==> src/rtl/booth_mult_arbiter.sv <==
// Round-robin arbiter that shares one signed Booth multiplier among NUM_REQ clients.
// Optional WAIT-state watchdog is compiled in with `define BOOTH_ARB_TIMEOUT_EN.
module booth_mult_arbiter #(
    parameter int N              = 4,
    parameter int NUM_REQ        = 4,
    parameter int ID_W           = $clog2(NUM_REQ),
    parameter int TIMEOUT_CYCLES = 64
) (
    input  logic                 clk,
    input  logic                 rst_n,
    input  logic [NUM_REQ-1:0]   req_valid,
    output logic [NUM_REQ-1:0]   req_ready,
    input  logic [NUM_REQ*N-1:0] req_a,
    input  logic [NUM_REQ*N-1:0] req_b,
    output logic                 rsp_valid,
    input  logic                 rsp_ready,
    output logic [2*N-1:0]       rsp_data,
    output logic [ID_W-1:0]      rsp_id,
    output logic                 rsp_err,
    output logic                 mul_start,
    output logic [N-1:0]         mul_a,
    output logic [N-1:0]         mul_b,
    input  logic [2*N-1:0]       mul_data_out,
    input  logic                 mul_done,
    output logic [1:0]           fsm_state
);

    // Encoding is visible on fsm_state: IDLE=0, ISSUE=1, WAIT=2, RESP=3.
    typedef enum logic [1:0] {
        IDLE  = 2'd0,
        ISSUE = 2'd1,
        WAIT  = 2'd2,
        RESP  = 2'd3
    } state_t;

    state_t          state;
    state_t          state_next;
    logic [ID_W-1:0] rr;
    logic [ID_W-1:0] id;
    logic [ID_W-1:0] grant;
    logic [ID_W-1:0] cand;
    logic            grant_found;
    logic            done_q;
    logic            done_evt;
    logic            timeout_hit;
    logic            wait_exit;

    logic [N-1:0] a_arr [NUM_REQ];
    logic [N-1:0] b_arr [NUM_REQ];

    for (genvar i = 0; i < NUM_REQ; i++) begin : g_unpack
        assign a_arr[i] = req_a[i*N +: N];
        assign b_arr[i] = req_b[i*N +: N];
    end

    // A held-high done counts once: only the rising edge is an event.
    assign done_evt  = mul_done & ~done_q;
    assign wait_exit = (state == WAIT) && (done_evt || timeout_hit);

    always_comb begin
        grant       = '0;
        grant_found = 1'b0;
        cand        = '0;
        for (int k = 1; k <= NUM_REQ; k++) begin
            cand = ID_W'((int'(rr) + k) % NUM_REQ);
            if (!grant_found && req_valid[cand]) begin
                grant       = cand;
                grant_found = 1'b1;
            end
        end
    end

    always_ff @(posedge clk) begin
        if (!rst_n) begin
            state <= IDLE;
        end else begin
            state <= state_next;
        end
    end

    // Both channels use valid/ready: a transfer happens at a rising clk edge
    // where valid and ready are both high; a request slot is accepted when its
    // req_ready bit is high, and the response is held until rsp_ready.
    always_comb begin
        state_next = state;
        req_ready  = '0;
        case (state)
            IDLE: begin
                if (grant_found) begin
                    req_ready[grant] = 1'b1;
                    state_next       = ISSUE;
                end
            end
            ISSUE: state_next = WAIT;
            WAIT: begin
                if (done_evt || timeout_hit) begin
                    state_next = RESP;
                end
            end
            RESP: begin
                if (rsp_ready) begin
                    state_next = IDLE;
                end
            end
            default: state_next = IDLE;
        endcase
    end

    assign mul_start = (state == ISSUE);
    assign rsp_valid = (state == RESP);
    assign fsm_state = state;

    always_ff @(posedge clk) begin
        if (!rst_n) begin
            rr       <= ID_W'(NUM_REQ - 1);
            id       <= '0;
            mul_a    <= '0;
            mul_b    <= '0;
            rsp_data <= '0;
            rsp_id   <= '0;
            done_q   <= 1'b0;
        end else begin
            done_q <= mul_done;
            if (state == IDLE && grant_found) begin
                mul_a <= a_arr[grant];
                mul_b <= b_arr[grant];
                id    <= grant;
                rr    <= grant;
            end
            // A timed-out transaction returns a zero product.
            if (wait_exit) begin
                rsp_data <= done_evt ? mul_data_out : '0;
                rsp_id   <= id;
            end
        end
    end

`ifdef BOOTH_ARB_TIMEOUT_EN
    localparam int CNT_W = $clog2(TIMEOUT_CYCLES + 1);

    logic [CNT_W-1:0] wait_cnt;

    always_ff @(posedge clk) begin
        if (!rst_n) begin
            wait_cnt <= '0;
            rsp_err  <= 1'b0;
        end else begin
            if (state == ISSUE) begin
                wait_cnt <= '0;
            end else if (state == WAIT) begin
                wait_cnt <= wait_cnt + CNT_W'(1);
            end
            if (wait_exit) begin
                rsp_err <= ~done_evt;
            end
        end
    end

    // Fires in the TIMEOUT_CYCLES-th WAIT cycle; a coincident done wins.
    assign timeout_hit = (state == WAIT) && !done_evt &&
                         (wait_cnt == CNT_W'(TIMEOUT_CYCLES - 1));
`else
    assign timeout_hit = 1'b0;
    assign rsp_err     = 1'b0;
`endif

endmodule

==> config.mk <==
export PLATFORM = asap7
export DESIGN_NAME = booth_mult_arbiter
export DESIGN_NICKNAME = d
export VERILOG_FILES = /design/src/rtl/booth_mult_arbiter.sv
export SDC_FILE = /design/constraint.sdc
export NUM_CORES = 1
export LEC_CHECK = 0
export ABC_AREA = 1
export CORE_MARGIN = 2.5
export CORE_UTILIZATION = 30
export CORNER = BC
export CTS_CLUSTER_SIZE = 10
export DETAILED_ROUTE_END_ITERATION = 16
export DONT_BUFFER_PORTS = 1
export PLACE_DENSITY = 0.53
export SLEW_MARGIN = 20
export SYNTH_ARGS = -nofsm -noshare
export SYNTH_HDL_FRONTEND = slang
export SYNTH_SLANG_ARGS = --single-unit
==> constraint.sdc <==
# times in ps, capacitances in fF
create_clock -name clk -period 405 [get_ports clk]
set_clock_uncertainty 20 [all_clocks]
set_input_delay 101.25 -clock clk [delete_from_list [all_inputs] [get_ports clk]]
set_output_delay 101.25 -clock clk [all_outputs]
set_load 0.5 [all_outputs]
==> asap7_excerpts/config.mk <==
# From asap7/config.mk (excerpt)
# A value set with ?= is a default, which the design's own settings replace.
export DONT_USE_CELLS          = *x1p*_ASAP7* *xp*_ASAP7*
export DONT_USE_CELLS          += SDF* ICG*
export IO_PLACER_H             ?= M4
export IO_PLACER_V             ?= M5
export MIN_ROUTING_LAYER       ?= M2
export MIN_CLK_ROUTING_LAYER   ?= M4
export MAX_ROUTING_LAYER       ?= M7
==> asap7_excerpts/tech.lef <==
# From asap7/lef/asap7_tech_1x_201209.lef (excerpt)
LAYER M2
  TYPE ROUTING ;
  DIRECTION HORIZONTAL ;
  WIDTH 0.018 ;
  PITCH 0.045 0.036 ;
END M2
LAYER M3
  TYPE ROUTING ;
  DIRECTION VERTICAL ;
  PITCH 0.036 ;
  WIDTH 0.018 ;
END M3
LAYER M4
  TYPE ROUTING ;
  DIRECTION HORIZONTAL ;
  PITCH 0.048 ;
  WIDTH 0.024 ;
END M4
LAYER M5
  TYPE ROUTING ;
  DIRECTION VERTICAL ;
  PITCH 0.048 ;
  WIDTH 0.024 ;
END M5
LAYER M6
  TYPE ROUTING ;
  DIRECTION HORIZONTAL ;
  PITCH 0.064 ;
  WIDTH 0.032 ;
END M6
LAYER M7
  TYPE ROUTING ;
  DIRECTION VERTICAL ;
  PITCH 0.064 ;
  WIDTH 0.032 ;
  TYPE ROUTING ;
  DIRECTION VERTICAL ;
END M7
# From asap7/lef/asap7sc7p5t_28_R_1x_220121a.lef (excerpt)
SITE asap7sc7p5t
  CLASS CORE ;
  SIZE 0.054 BY 0.270 ;
END asap7sc7p5t
==> asap7_excerpts/setRC.tcl <==
# From asap7/setRC.tcl (excerpt)
# kohm/um and fF/um, for estimates until the routed wires are extracted.
set_layer_rc -layer M2 -resistance 4.62311E-02 -capacitance 1.84542E-01
set_layer_rc -layer M3 -resistance 3.63251E-02 -capacitance 1.53955E-01
set_layer_rc -layer M4 -resistance 2.03083E-02 -capacitance 1.89434E-01
set_layer_rc -layer M5 -resistance 1.93005E-02 -capacitance 1.71593E-01
set_layer_rc -layer M6 -resistance 1.18619E-02 -capacitance 1.76146E-01
set_layer_rc -layer M7 -resistance 1.25311E-02 -capacitance 1.47030E-01
set_wire_rc -signal -resistance 3.23151E-02 -capacitance 1.73323E-01
set_wire_rc -clock -resistance 5.13971E-02 -capacitance 1.44549E-01
==> asap7_excerpts/cells.lib <==
/* An excerpt, not the whole library; the values are those that the flow read. It holds, for a
   selection of cell families, the type with the most total area after synthesis of the first run.
   Some cells of the worst setup path after layout of the first run are included. Delay tables are
   given for some arcs of that path, cut to the rows and columns near its slews and loads. Units and
   nominal conditions, the same in each file, are given once. Everything else is left out. */
/* asap7/lib/NLDM/asap7sc7p5t_AO_RVT_FF_nldm_211120.lib.gz */
library (asap7sc7p5t_AO_RVT_FF_nldm_211120) {
  delay_model : table_lookup;
  capacitive_load_unit (1,ff);
  leakage_power_unit : "1pW";
  time_unit : "1ps";
  voltage_unit : "1V";
  input_threshold_pct_fall : 50;
  input_threshold_pct_rise : 50;
  nom_temperature : 0;
  nom_voltage : 0.77;
  output_threshold_pct_fall : 50;
  output_threshold_pct_rise : 50;
  slew_lower_threshold_pct_fall : 10;
  slew_lower_threshold_pct_rise : 10;
  slew_upper_threshold_pct_fall : 90;
  slew_upper_threshold_pct_rise : 90;
  operating_conditions (PVT_0P77V_0C) {
    process : 1;
    temperature : 0;
    voltage : 0.77;
  }
  cell (AOI21x1_ASAP7_75t_R) {
    area : 0.11664;
    leakage_power () {
      value : 80.7926;
    }
    pin (Y) {
      direction : output;
      function : "(!A1 * !B) + (!A2 * !B)";
    }
    pin (A1) {
      direction : input;
      capacitance : 1.23979;
      rise_capacitance : 1.22328;
      fall_capacitance : 1.23979;
    }
    pin (A2) {
      direction : input;
      capacitance : 1.08977;
      rise_capacitance : 1.08884;
      fall_capacitance : 1.08977;
    }
    pin (B) {
      direction : input;
      capacitance : 1.24162;
      rise_capacitance : 1.24162;
      fall_capacitance : 1.23913;
    }
  }
}
/* asap7/lib/NLDM/asap7sc7p5t_INVBUF_RVT_FF_nldm_220122.lib.gz */
library (asap7sc7p5t_INVBUF_RVT_FF_nldm_211120) {
  lu_table_template (delay_template_7x7_x1) {
    variable_1 : input_net_transition;
    variable_2 : total_output_net_capacitance;
  }
  cell (BUFx6f_ASAP7_75t_R) {
    area : 0.1458;
    pin (Y) {
      direction : output;
      function : "A";
      timing () {
        related_pin : "A";
        timing_sense : positive_unate;
        timing_type : combinational;
        cell_rise (delay_template_7x7_x1) {
          index_1 ("40, 80");
          index_2 ("2.88, 5.76");
          values ( \
            "18.7636, 20.5212", \
            "23.2679, 25.1298" \
          );
        }
      }
    }
    pin (A) {
      direction : input;
      capacitance : 1.33316;
      rise_capacitance : 1.33316;
      fall_capacitance : 1.32962;
    }
  }
}
/* asap7/lib/NLDM/asap7sc7p5t_OA_RVT_FF_nldm_211120.lib.gz */
library (asap7sc7p5t_OA_RVT_FF_nldm_211120) {
  lu_table_template (delay_template_7x7_x1) {
    variable_1 : input_net_transition;
    variable_2 : total_output_net_capacitance;
  }
  cell (OAI21x1_ASAP7_75t_R) {
    area : 0.11664;
    leakage_power () {
      value : 91.5746;
    }
    pin (Y) {
      direction : output;
      function : "(!A1 * !A2) + (!B)";
      timing () {
        related_pin : "A1";
        timing_sense : negative_unate;
        timing_type : combinational;
        cell_rise (delay_template_7x7_x1) {
          index_1 ("5, 10");
          index_2 ("5.76, 11.52, 23.04");
          values ( \
            "20.5936, 35.1885, 64.3767", \
            "22.0504, 36.7651, 65.9289" \
          );
        }
      }
    }
    pin (A1) {
      direction : input;
      capacitance : 1.23921;
      rise_capacitance : 1.23921;
      fall_capacitance : 1.22492;
    }
    pin (A2) {
      direction : input;
      capacitance : 1.07892;
      rise_capacitance : 1.07761;
      fall_capacitance : 1.07892;
    }
    pin (B) {
      direction : input;
      capacitance : 1.37889;
      rise_capacitance : 1.37827;
      fall_capacitance : 1.37889;
    }
  }
}
/* asap7/lib/NLDM/asap7sc7p5t_SIMPLE_RVT_FF_nldm_211120.lib.gz */
library (asap7sc7p5t_SIMPLE_RVT_FF_nldm_250407) {
  lu_table_template (delay_template_7x7) {
    variable_1 : input_net_transition;
    variable_2 : total_output_net_capacitance;
  }
  cell (NAND2x1_ASAP7_75t_R) {
    area : 0.08748;
    cell_leakage_power : 73.0228;
    leakage_power () {
      value : 73.0228;
    }
    pin (Y) {
      direction : output;
      function : "(!A) + (!B)";
      timing () {
        related_pin : "A";
        timing_sense : negative_unate;
        timing_type : combinational;
        cell_fall (delay_template_7x7) {
          index_1 ("5, 10, 20, 40");
          index_2 ("1.44, 2.88, 5.76, 11.52");
          values ( \
            "7.16922, 10.1039, 15.9125, 27.5107", \
            "8.19198, 11.166, 17.006, 28.6087", \
            "9.55224, 12.9468, 19.0134, 30.6546", \
            "11.3913, 15.4823, 22.4075, 34.6387" \
          );
        }
      }
    }
    pin (A) {
      direction : input;
      capacitance : 1.07898;
      rise_capacitance : 1.07898;
      fall_capacitance : 1.04531;
    }
    pin (B) {
      direction : input;
      capacitance : 1.08055;
      rise_capacitance : 1.07894;
      fall_capacitance : 1.08055;
    }
  }
}
/* asap7/lib/NLDM/asap7sc7p5t_SEQ_RVT_FF_nldm_220123.lib */
library (asap7sc7p5t_SEQ_RVT_FF_nldm_220123) {
  lu_table_template (delay_template_7x7) {
    variable_1 : input_net_transition;
    variable_2 : total_output_net_capacitance;
  }
  cell (DFFHQNx1_ASAP7_75t_R) {
    area : 0.2916;
    leakage_power () {
      value : 150.698;
    }
    pin (QN) {
      direction : output;
      function : "IQN";
    }
    pin (CLK) {
      direction : input;
      capacitance : 0.52201;
      rise_capacitance : 0.517449;
      fall_capacitance : 0.52201;
    }
    pin (D) {
      direction : input;
      capacitance : 0.62135;
      rise_capacitance : 0.62135;
      fall_capacitance : 0.619256;
    }
    ff (IQN,IQNN) {
      clocked_on : "CLK";
      next_state : "!D";
    }
  }
  cell (DFFHQNx2_ASAP7_75t_R) {
    area : 0.30618;
    pin (QN) {
      direction : output;
      function : "IQN";
      timing () {
        related_pin : "CLK";
        timing_sense : non_unate;
        timing_type : rising_edge;
        cell_fall (delay_template_7x7) {
          index_1 ("20, 40");
          index_2 ("2.88, 5.76, 11.52");
          values ( \
            "48.2708, 54.794, 64.5851", \
            "52.2227, 58.7419, 68.5314" \
          );
        }
      }
    }
    pin (CLK) {
      direction : input;
      capacitance : 0.521959;
      rise_capacitance : 0.517415;
      fall_capacitance : 0.521959;
    }
    pin (D) {
      direction : input;
      capacitance : 0.621553;
      rise_capacitance : 0.621553;
      fall_capacitance : 0.619432;
    }
    ff (IQN,IQNN) {
      clocked_on : "CLK";
      next_state : "!D";
    }
  }
}
# Cells and area after synthesis of the first run, for the excerpt's cell types
# synth_cell_usage
cell,n,area_um2
DFFHQNx1,25,7.290
NAND2x1,49,4.287
AOI21x1,27,3.149
OAI21x1,20,2.333
BUFx6f,1,0.146
types not in the excerpt (18),129,11.154
total,251,28.358

# Cell delays on the worst setup path of the routed design of the first run
# Extracted parasitics: loads include the wires, and delays are computed at the effective capacitance, not at the whole load.
# layout_launch
path_type,register -> output
launch_clock_arrival_ps,38.3
# layout_arcs
cell,pins,edge_in_out,input_wire_delay_ps,input_slew_ps,fanout,load_fF,arc_delay_ps
DFFHQNx2,CLK->QN,rise->fall,0.0,35.9,6,7.20,59.9
BUFx3,A->Y,fall->fall,0.9,33.8,6,7.98,26.1
NAND2x1,A->Y,fall->rise,0.4,18.0,1,1.11,13.0
NAND2x1,A->Y,rise->fall,0.1,14.0,3,3.67,13.3
NAND2x1,B->Y,fall->rise,0.5,20.8,2,2.48,16.2
NAND2x1,A->Y,rise->fall,0.2,20.2,1,2.38,11.7
NAND2x2,B->Y,fall->rise,0.3,16.1,4,4.47,14.1
INVx2,A->Y,rise->fall,0.3,19.6,1,1.47,7.0
OAI21x1,A1->Y,fall->rise,0.2,8.4,5,6.68,23.2
BUFx6f,A->Y,rise->rise,1.5,46.0,3,2.23,19.0
AND3x1,B->Y,rise->rise,0.2,6.9,1,1.53,19.9
# layout_capture
arrival_time_ps,266.3
t_required_ps,283.8
path_slack_ps,17.5

==> flow_summary.toml, run 1 <==
[clock_tree]
cts_root_buf = "BUFx2"
worstSkewPairLatency_ps = 40
clock_path_buffers = 2
cts_buffers = 3
clock_sinks = 25
cts_tree = "done"
htreeDepth = 1
path_clk_slew_ps = 39
cts_hold_buffers = 0

[cells_and_area]
area_delta_synth_final_pct = 8.43
seqCellArea_um2 = 7.30
drive_gt1_share_pct = 20.8
nets = 304
diodes = 0
fin_area_um2 = 30.7
multiInputGateArea_um2 = 18.2
fin_cells = 325
fillers = 478
layout_common_cells = "NAND2x1, INVx1, AOI21x1"
final_common_cell = "NAND2x1"

[drt]
wl_per_cell_um = 2.14
drt-vias-per-instance = 5.95
routed_wl_um = 694
antenna_left = 0
remaining_drc_errors = 0
drt-initial-drc-count = 25
vias = 1934
dr.pass1.iters = 3

[synth]
synth_seq_area_share_pct = 25.7
mappedNetlistNets = 299
synth-async-reset-ratio_pct = 0
synthesis.area_um2 = 28.4
synth_ff_type = "DFFHQNx1"
yosysWarnings = 1
synth_seq_cells = 25
avgSynthCellArea_um2 = 0.113
synth_cell_type_count = 23
synth_cells = 251

[pwr]
combPwrFrac_pct = 68.8
internal-power_mw = 0.305
p_sw_mw = 0.327
seq_power_share_pct = 23.7
clkPwrFrac_pct = 7.5
power.density_nw_per_um2 = 20600
power.leakage_nw = 17.9
peakVddDrop_v = 0.00439
sw_frac_of_total_pct = 51.8

[worst_hold_path]
holdCritPathClass = "flop to flop"

[floorplanning]
rows = 35
dieWidth_um = 14.7
die_y_um = 14.7
core_area_um2 = 91.3
dieArea_um2 = 217
start_util_pct = 31.0
io_pins = 75

[timing]
hold_viol = 0
worst_pin_slew_ps = 130
period_share_pct = 95.7
period_minus_slack_ps = 388
relSlewSlack_pct = 59.5
fmax_ghz = 2.58
rsz0062_at_grt = "false"
setup_violations = 0
final_max_slew_viol_count = 0
fin_tns_setup_ps = 0

[grt]
overflow = 0
grtUsageTotal_pct = 3.87
grt_max_degree = 21
grt_pass1_vias = 1873
grt_pass1_wl_um = 1030

[setup_path]
start_kind = "flop"
end_kind = "primary output"
arrival_ps = 266
cp_max_fo = 6
path_class = "flop to primary output"
critical_path_required_ps = 284

[job]
maxCapViolations = 0

[placed_design]
dp_hpwl_um = 588
dp_cells = 316
postPlaceCellArea_um2 = 29.8
place_congestion = 0.551
portBuffers = 0

[outcome]
status = "completed"
## per-layer routing
layer / wire length, µm / GRT usage (%)
M2: 232 / 6.97
M3: 259 / 6.04
M4: 145 / 4.26
M5: 56 / 2.21
M6: 0 / 0
M7: 0 / 0
## cell type report
type	count	area share, %
clock buffer	3	0.711
inverter	38	5.64
tap	70	6.64
multi-input combinational	175	59.1
tie	1	0.142
clock inverter	1	0.379
sequential	25	23.8
timing repair buffer	12	3.60
## stage by stage
step / power [mW] / setup WS (ps) / hold WS (ps) / utilization [%]
final: 0.632 / 17.5 / 27.3 / 33.7
after floorplan: 0.535 / 9.81 / 24.1 / -
after CTS: 0.624 / 7.95 / 27.7 / 33.3
after global placement: 0.571 / 26.9 / 25.4 / 32.7
after global routing: 0.663 / 5.84 / 29.3 / 33.7
after detailed placement: 0.572 / 25.2 / 25.8 / 32.7
## worst paths after layout
check / from / end / slack [ps] / cells after the start
max reg2reg: rr[0] / mul_a[3] / 99 / 14
max: rr[0] / req_ready[2] / 17 / 10
min reg2reg: mul_b[3] / mul_b[3] / 27 / 2
min: mul_b[3] / mul_b[3] / 27 / 2
## registers in the layout (all words and copies together) (netlist names)
signal / flops
mul_b: 4
id: 2
rsp_id: 2
fsm_state: 2
done_q: 1
mul_a: 4
rsp_data: 8
rr: 2
## repair_timing
| item | CTS | global route |
|---|---|---|
| gates resized for setup | 1 | 1 |
| cloned | 0 | 0 |
| setup endpoints to repair | 4 | 3 |
| setup buffers | 3 | 2 |
## Yosys cell counts (2+ instances only)
| library cell | instances | area share, % |
|---|---|---|
| NAND2x2 | 13 | 6.7 |
| NOR2x1 | 25 | 7.7 |
| INVx2 | 2 | 0.41 |
| AND3x1 | 3 | 0.93 |
| AO21x1 | 15 | 4.6 |
| INVx1 | 35 | 5.4 |
| OAI21x1 | 20 | 8.2 |
| DFFHQNx1 | 25 | 26 |
| NAND2x1 | 49 | 15 |
| AND2x2 | 6 | 1.9 |
| OA211x2 | 11 | 4.5 |
| NOR3x1 | 2 | 1.1 |
| AOI21x1 | 27 | 11 |
| BUFx2 | 8 | 2.1 |
| BUFx3 | 2 | 0.62 |
## logic make-up after synthesis
group	Yosys count	synth area share, %
DFF	25	25.7
and+or+nand+nor	101	34.9
buffers and inverters	50	10.2
AOI/OAI and AO/OA	73	28.5
other	1	0.154
xor gates and xnor gates	1	0.566
## worst max-delay path: stages (launching register included)
cell	delay, ps
DFFHQNx2	60
BUFx3	26
NAND2x1	13
NAND2x1	13
NAND2x1	16
NAND2x1	12
NAND2x2	14
INVx2	7
OAI21x1	23
BUFx6f	19
AND3x1	20
## power groups by stage
stage | sequential [mW] | clock [mW] | combinational (mW)
2_1_floorplan | 0.152 | 0 | 0.383
3_3_place_gp | 0.155 | 0 | 0.416
3_5_place_dp | 0.155 | 0 | 0.417
4_1_cts | 0.150 | 0.0492 | 0.425
5_1_grt | 0.152 | 0.0507 | 0.460
6_report | 0.150 | 0.0473 | 0.435
(Power assumes the default switching activity.)
==> run 2: changes to the inputs <==
--- a/config.mk
+++ b/config.mk
@@ -9,9 +9,11 @@
 export CORE_MARGIN = 2.5
 export CORE_UTILIZATION = 30
 export CORNER = BC
+export CTS_CLUSTER_DIAMETER = 5
 export CTS_CLUSTER_SIZE = 10
 export DETAILED_ROUTE_END_ITERATION = 16
 export DONT_BUFFER_PORTS = 1
+export MAX_ROUTING_LAYER = M5
 export PLACE_DENSITY = 0.53
 export SLEW_MARGIN = 20
 export SYNTH_ARGS = -nofsm -noshare
==> run 2 against run 1 <==
Effect of this change: power decreased by 0.87%; wire length increased by 0.86%; clock power increased by 0.8%; final cell count decreased by 0.31%; worst setup slack got worse by 0.55 ps; register-to-register slack got worse by 5 ps; global-route usage increased by 1.1 points; critical path type unchanged; largest cell class unchanged.
==> flow_summary.toml, run 2 (synthesis results as in run 1) <==
[outcome]
status = "completed"

[pwr]
p_sw_mw = 0.326
peakVddDrop_v = 0.00458
internal-power_mw = 0.300
power_mw = 0.626
seq_power_share_pct = 23.9
power.density_nw_per_um2 = 20500
power.leakage_nw = 17.8
combPwrFrac_pct = 68.5
sw_frac_of_total_pct = 52.1
clkPwrFrac_pct = 7.6

[drt]
route.m3.wl_um = 270
dr.pass1.iters = 2
wl_per_cell_um = 2.16
wl_m2_um = 252
vias = 1926
antenna_left = 0
routed_wl_um = 700
drt-initial-drc-count = 36
drt-vias-per-instance = 5.94
wl_m4_um = 126
remaining_drc_errors = 0

[clock_tree]
path_clk_slew_ps = 39
cts_tree = "done"
clock_path_buffers = 2
cts_root_buf = "BUFx2"
cts_buffers = 3
worstSkewPairLatency_ps = 39
htreeDepth = 1
cts_hold_buffers = 0
clock_sinks = 25

[setup_path]
rr_startpoint = "rr[0]"
end_kind = "primary output"
cp_max_fo = 6
path_class = "flop to primary output"
critical_path_required_ps = 284
worstReg2RegEnd = "mul_b[0]"
arrival_ps = 267
reg2reg_slack_ps = 94
start_kind = "flop"
reg2reg_depth = 14

[timing]
fin_tns_setup_ps = 0
final_max_slew_viol_count = 0
period_share_pct = 95.8
timing.hold.ws_ps = 27.7
relSlewSlack_pct = 59.3
hold_viol = 0
rsz0062_at_grt = "false"
period_minus_slack_ps = 388
setup_violations = 0
fmax_ghz = 2.58
worst_pin_slew_ps = 130

[worst_hold_path]
hold_end = "mul_a[1]"
holdCritPathClass = "flop to flop"
holdPathStages = 2
hold_start = "mul_a[1]"

[cells_and_area]
area_delta_synth_final_pct = 7.92
layout_common_cells = "NAND2x1, INVx1, AOI21x1"
regMostFlops = "rsp_data"
fin_cells = 324
drive_gt1_share_pct = 20.5
largestRegisters = "rsp_data x8, mul_a x4, mul_b x4"
final_common_cell = "NAND2x1"
post-route-util_pct = 33.5
largest_reg_flops = 8
diodes = 0
nets = 303

[job]
maxCapViolations = 0

[placed_design]
dp_cells = 315
dp_hpwl_um = 587
portBuffers = 0
place_congestion = 0.586

[floorplanning]
die_y_um = 14.7
io_pins = 75
rows = 35
start_util_pct = 31.0
dieArea_um2 = 217
dieWidth_um = 14.7
core_area_um2 = 91.3

[grt]
grt_pass1_wl_um = 1010
grt_max_degree = 21
overflow = 0
grtUsageTotal_pct = 4.98
grt_pass1_vias = 1749
run 2: routing by layer:
metal  share of wire (%)  global-route usage, %  up-vias
M1                     -                      -      798
M5                   7.1                   1.93        0
M4                    18                   3.57       35
M3                    39                   5.97      105
M7                     0                      -        -
M2                    36                   7.70      988
M6                     0                      -        0
run 2: cell type report:
class | count | area [µm²]
Clock buffer | 3 | 0.219
Tie cell | 1 | 0.0437
Timing Repair Buffer | 11 | 0.962
Sequential cell | 25 | 7.30
Inverter | 38 | 1.74
Tap cell | 70 | 2.04
Clock inverter | 1 | 0.117
Multi-Input combinational cell | 175 | 18.2
Fill cell | 445 | 60.7
run 2: per-stage QoR:
stage               cell area (µm²)  setup WS, ps
global route                   30.6          5.73
floorplan                      28.4          9.81
detailed placement             29.8          23.0
finish                         30.6          16.9
CTS                            30.3          8.93
global placement               29.8          25.8
run 2: how the worst max path moves through the flow:
stage / from / endpoint / slack (ps) / cells after the start
final: rr[0] / req_ready[2] / 17 / 10
after global routing: rr[0] / req_ready[2] / 6 / 10
after CTS: rr[0] / req_ready[3] / 9 / 10
after detailed placement: req_valid[3] / req_ready[1] / 23 / 10
after global placement: req_valid[3] / req_ready[1] / 26 / 10
after floorplan: req_valid[2] / req_ready[3] / 10 / 11
run 2: power by group through the flow:
stage | sequential, mW | combinational, mW | clock [mW]
finish | 0.150 | 0.429 | 0.0477
global route | 0.152 | 0.453 | 0.0518
CTS | 0.150 | 0.419 | 0.0488
detailed placement | 0.155 | 0.413 | 0
global placement | 0.155 | 0.412 | 0
floorplan | 0.152 | 0.383 | 0
run 2: repair_timing:
item,CTS,global route
hold endpoints to repair,0,0
setup endpoints to repair,4,2
resized for setup,1,1
setup buffers,2,3
pin swaps,0,1
run 2: worst max-delay path, stage by stage, from the launching register on:
cell and delay [ps]:
DFFHQNx2 59, BUFx3 26, NAND2x2 12, OAI21x1 17, NAND2x2 13, NAND2x2 11, NAND2x2 15, INVx2 6
OAI21x1 23, BUFx3 20, AND3x1 20
==> run 3: changes to the inputs <==
==> constraint.sdc (replaced) <==
# times in ps, capacitances in fF
create_clock -name clk -period 420 [get_ports clk]
set_clock_uncertainty 20 [all_clocks]
set_input_delay 105 -clock clk [delete_from_list [all_inputs] [get_ports clk]]
set_output_delay 105 -clock clk [all_outputs]
set_load 0.5 [all_outputs]
==> run 3 against run 2 <==
Effect of this change: combinational power is 8.4% lower; via count is 0.16% lower; critical path depth stayed put; largest cell class unchanged.
==> flow_summary.toml, run 3 (synthesis results as in run 1) <==
[outcome]
status = "completed"

[clock_tree]
cts_setup_buffers = 0
clock_path_buffers = 2
htreeDepth = 1
cts_buffers = 3
clock_sinks = 25
cts_tree = "done"
cts_root_buf = "BUFx2"
path_clk_slew_ps = 33
worstSkewPairLatency_ps = 38
postCtsResizedCells = 0
cts_hold_buffers = 0

[drt]
remaining_drc_errors = 0
drt-vias-per-instance = 6.03
dr.pass1.iters = 4
wl_per_cell_um = 2.16
routed_wl_um = 690
vias = 1923
drt-initial-drc-count = 18
antenna_left = 0

[cells_and_area]
drive_gt1_share_pct = 18.5
diodes = 0
nets = 298
regMostFlops = "rsp_data"
multiInputGateArea_um2 = 18.1
area_delta_synth_final_pct = 6.02
largestRegisters = "rsp_data x8, mul_a x4, mul_b x4"
fin_cells = 319
layout_common_cells = "NAND2x1, INVx1, AOI21x1"
seqCellArea_um2 = 7.30
largest_reg_flops = 8
fillers = 483
final_common_cell = "NAND2x1"

[timing]
rsz0062_at_grt = "false"
final_max_slew_viol_count = 0
setup_violations = 0
fmax_ghz = 2.48
relSlewSlack_pct = 59.6
period_minus_slack_ps = 403
fin_tns_setup_ps = 0
worst_pin_slew_ps = 129
hold_viol = 0
period_share_pct = 96.1

[floorplanning]
dieArea_um2 = 217
dieWidth_um = 14.7
io_pins = 75
rows = 35
start_util_pct = 31.0
die_y_um = 14.7
core_area_um2 = 91.3

[setup_path]
cp_max_fo = 8
end_kind = "primary output"
path_class = "flop to primary output"
start_kind = "flop"
arrival_ps = 279
critical_path_required_ps = 295

[pwr]
power.density_nw_per_um2 = 19300
peakVddDrop_v = 0.00481
power.leakage_nw = 17.3

[grt]
grt_max_degree = 21
grt_pass1_vias = 1853
overflow = 0
grt_pass1_wl_um = 1010
grtUsageTotal_pct = 4.94

[placed_design]
dp_cells = 315
dp_hpwl_um = 585
portBuffers = 0
place_congestion = 0.585

[job]
maxCapViolations = 0

[worst_hold_path]
holdCritPathClass = "flop to flop"
run 3: critical path, stage by stage, from the launching register on:
cell,delay (ps)
DFFHQNx2,64
BUFx3,28
NAND2x1,13
NAND2x1,13
NAND2x1,20
NOR2x1,16
NAND2x1,11
NAND2x1,8
NOR2x1,26
NOR2x2,16
AND2x2,20
run 3: worst paths after layout:
kind / startpoint / end / slack, ps / depth (start not counted)
min: mul_a[3] / mul_a[3] / 27 / 2
min reg2reg: mul_a[3] / mul_a[3] / 27 / 2
max reg2reg: rr[0] / mul_a[2] / 104 / 13
max: rr[0] / req_ready[3] / 17 / 10
run 3: area by class of cell:
type                    count  share of cell area [%]
well taps                  70                    6.79
clock buffers               4                   0.970
repair buffers              6                    1.75
flip-flops and latches     25                    24.3
inverters                  38                    5.77
multi-input cells         175                    60.3
tie cells                   1                   0.145
run 3: layer usage:
layer  share of wire, %  global-route usage (%)  wire length, µm  vias to the layer above
M7                    0                       -                0                        -
M2                   33                    6.89              228                      990
M6                    0                       -                0                        0
M5                  7.4                    1.91               51                        0
M1                    -                       -                -                      788
M3                   39                    6.24              271                      108
M4                   20                    3.99              138                       37
run 3: through the flow:
step                      total power [mW]  hold slack (ps)  instance area (µm²)  utilization, %  setup slack, ps
after global placement               0.546             25.4                 29.8            32.6             33.4
after detailed placement             0.547             25.5                 29.8            32.6             32.0
final                                0.580             26.8                 30.1            32.9             16.5
after floorplan                      0.516             24.1                 28.4               -             17.3
after global routing                 0.607             28.7                 30.1            32.9             4.27
after CTS                            0.586             27.0                 30.0            32.9             4.16
run 3: where the power goes:
| part | total (mW) | leakage, nW | switching, mW | internal, mW |
|---|---|---|---|---|
| logic | 0.393 | 13.1 | 0.256 | 0.137 |
| registers | 0.146 | 4.03 | 0.0200 | 0.126 |
| clock network | 0.0407 | 0.174 | 0.0279 | 0.0128 |
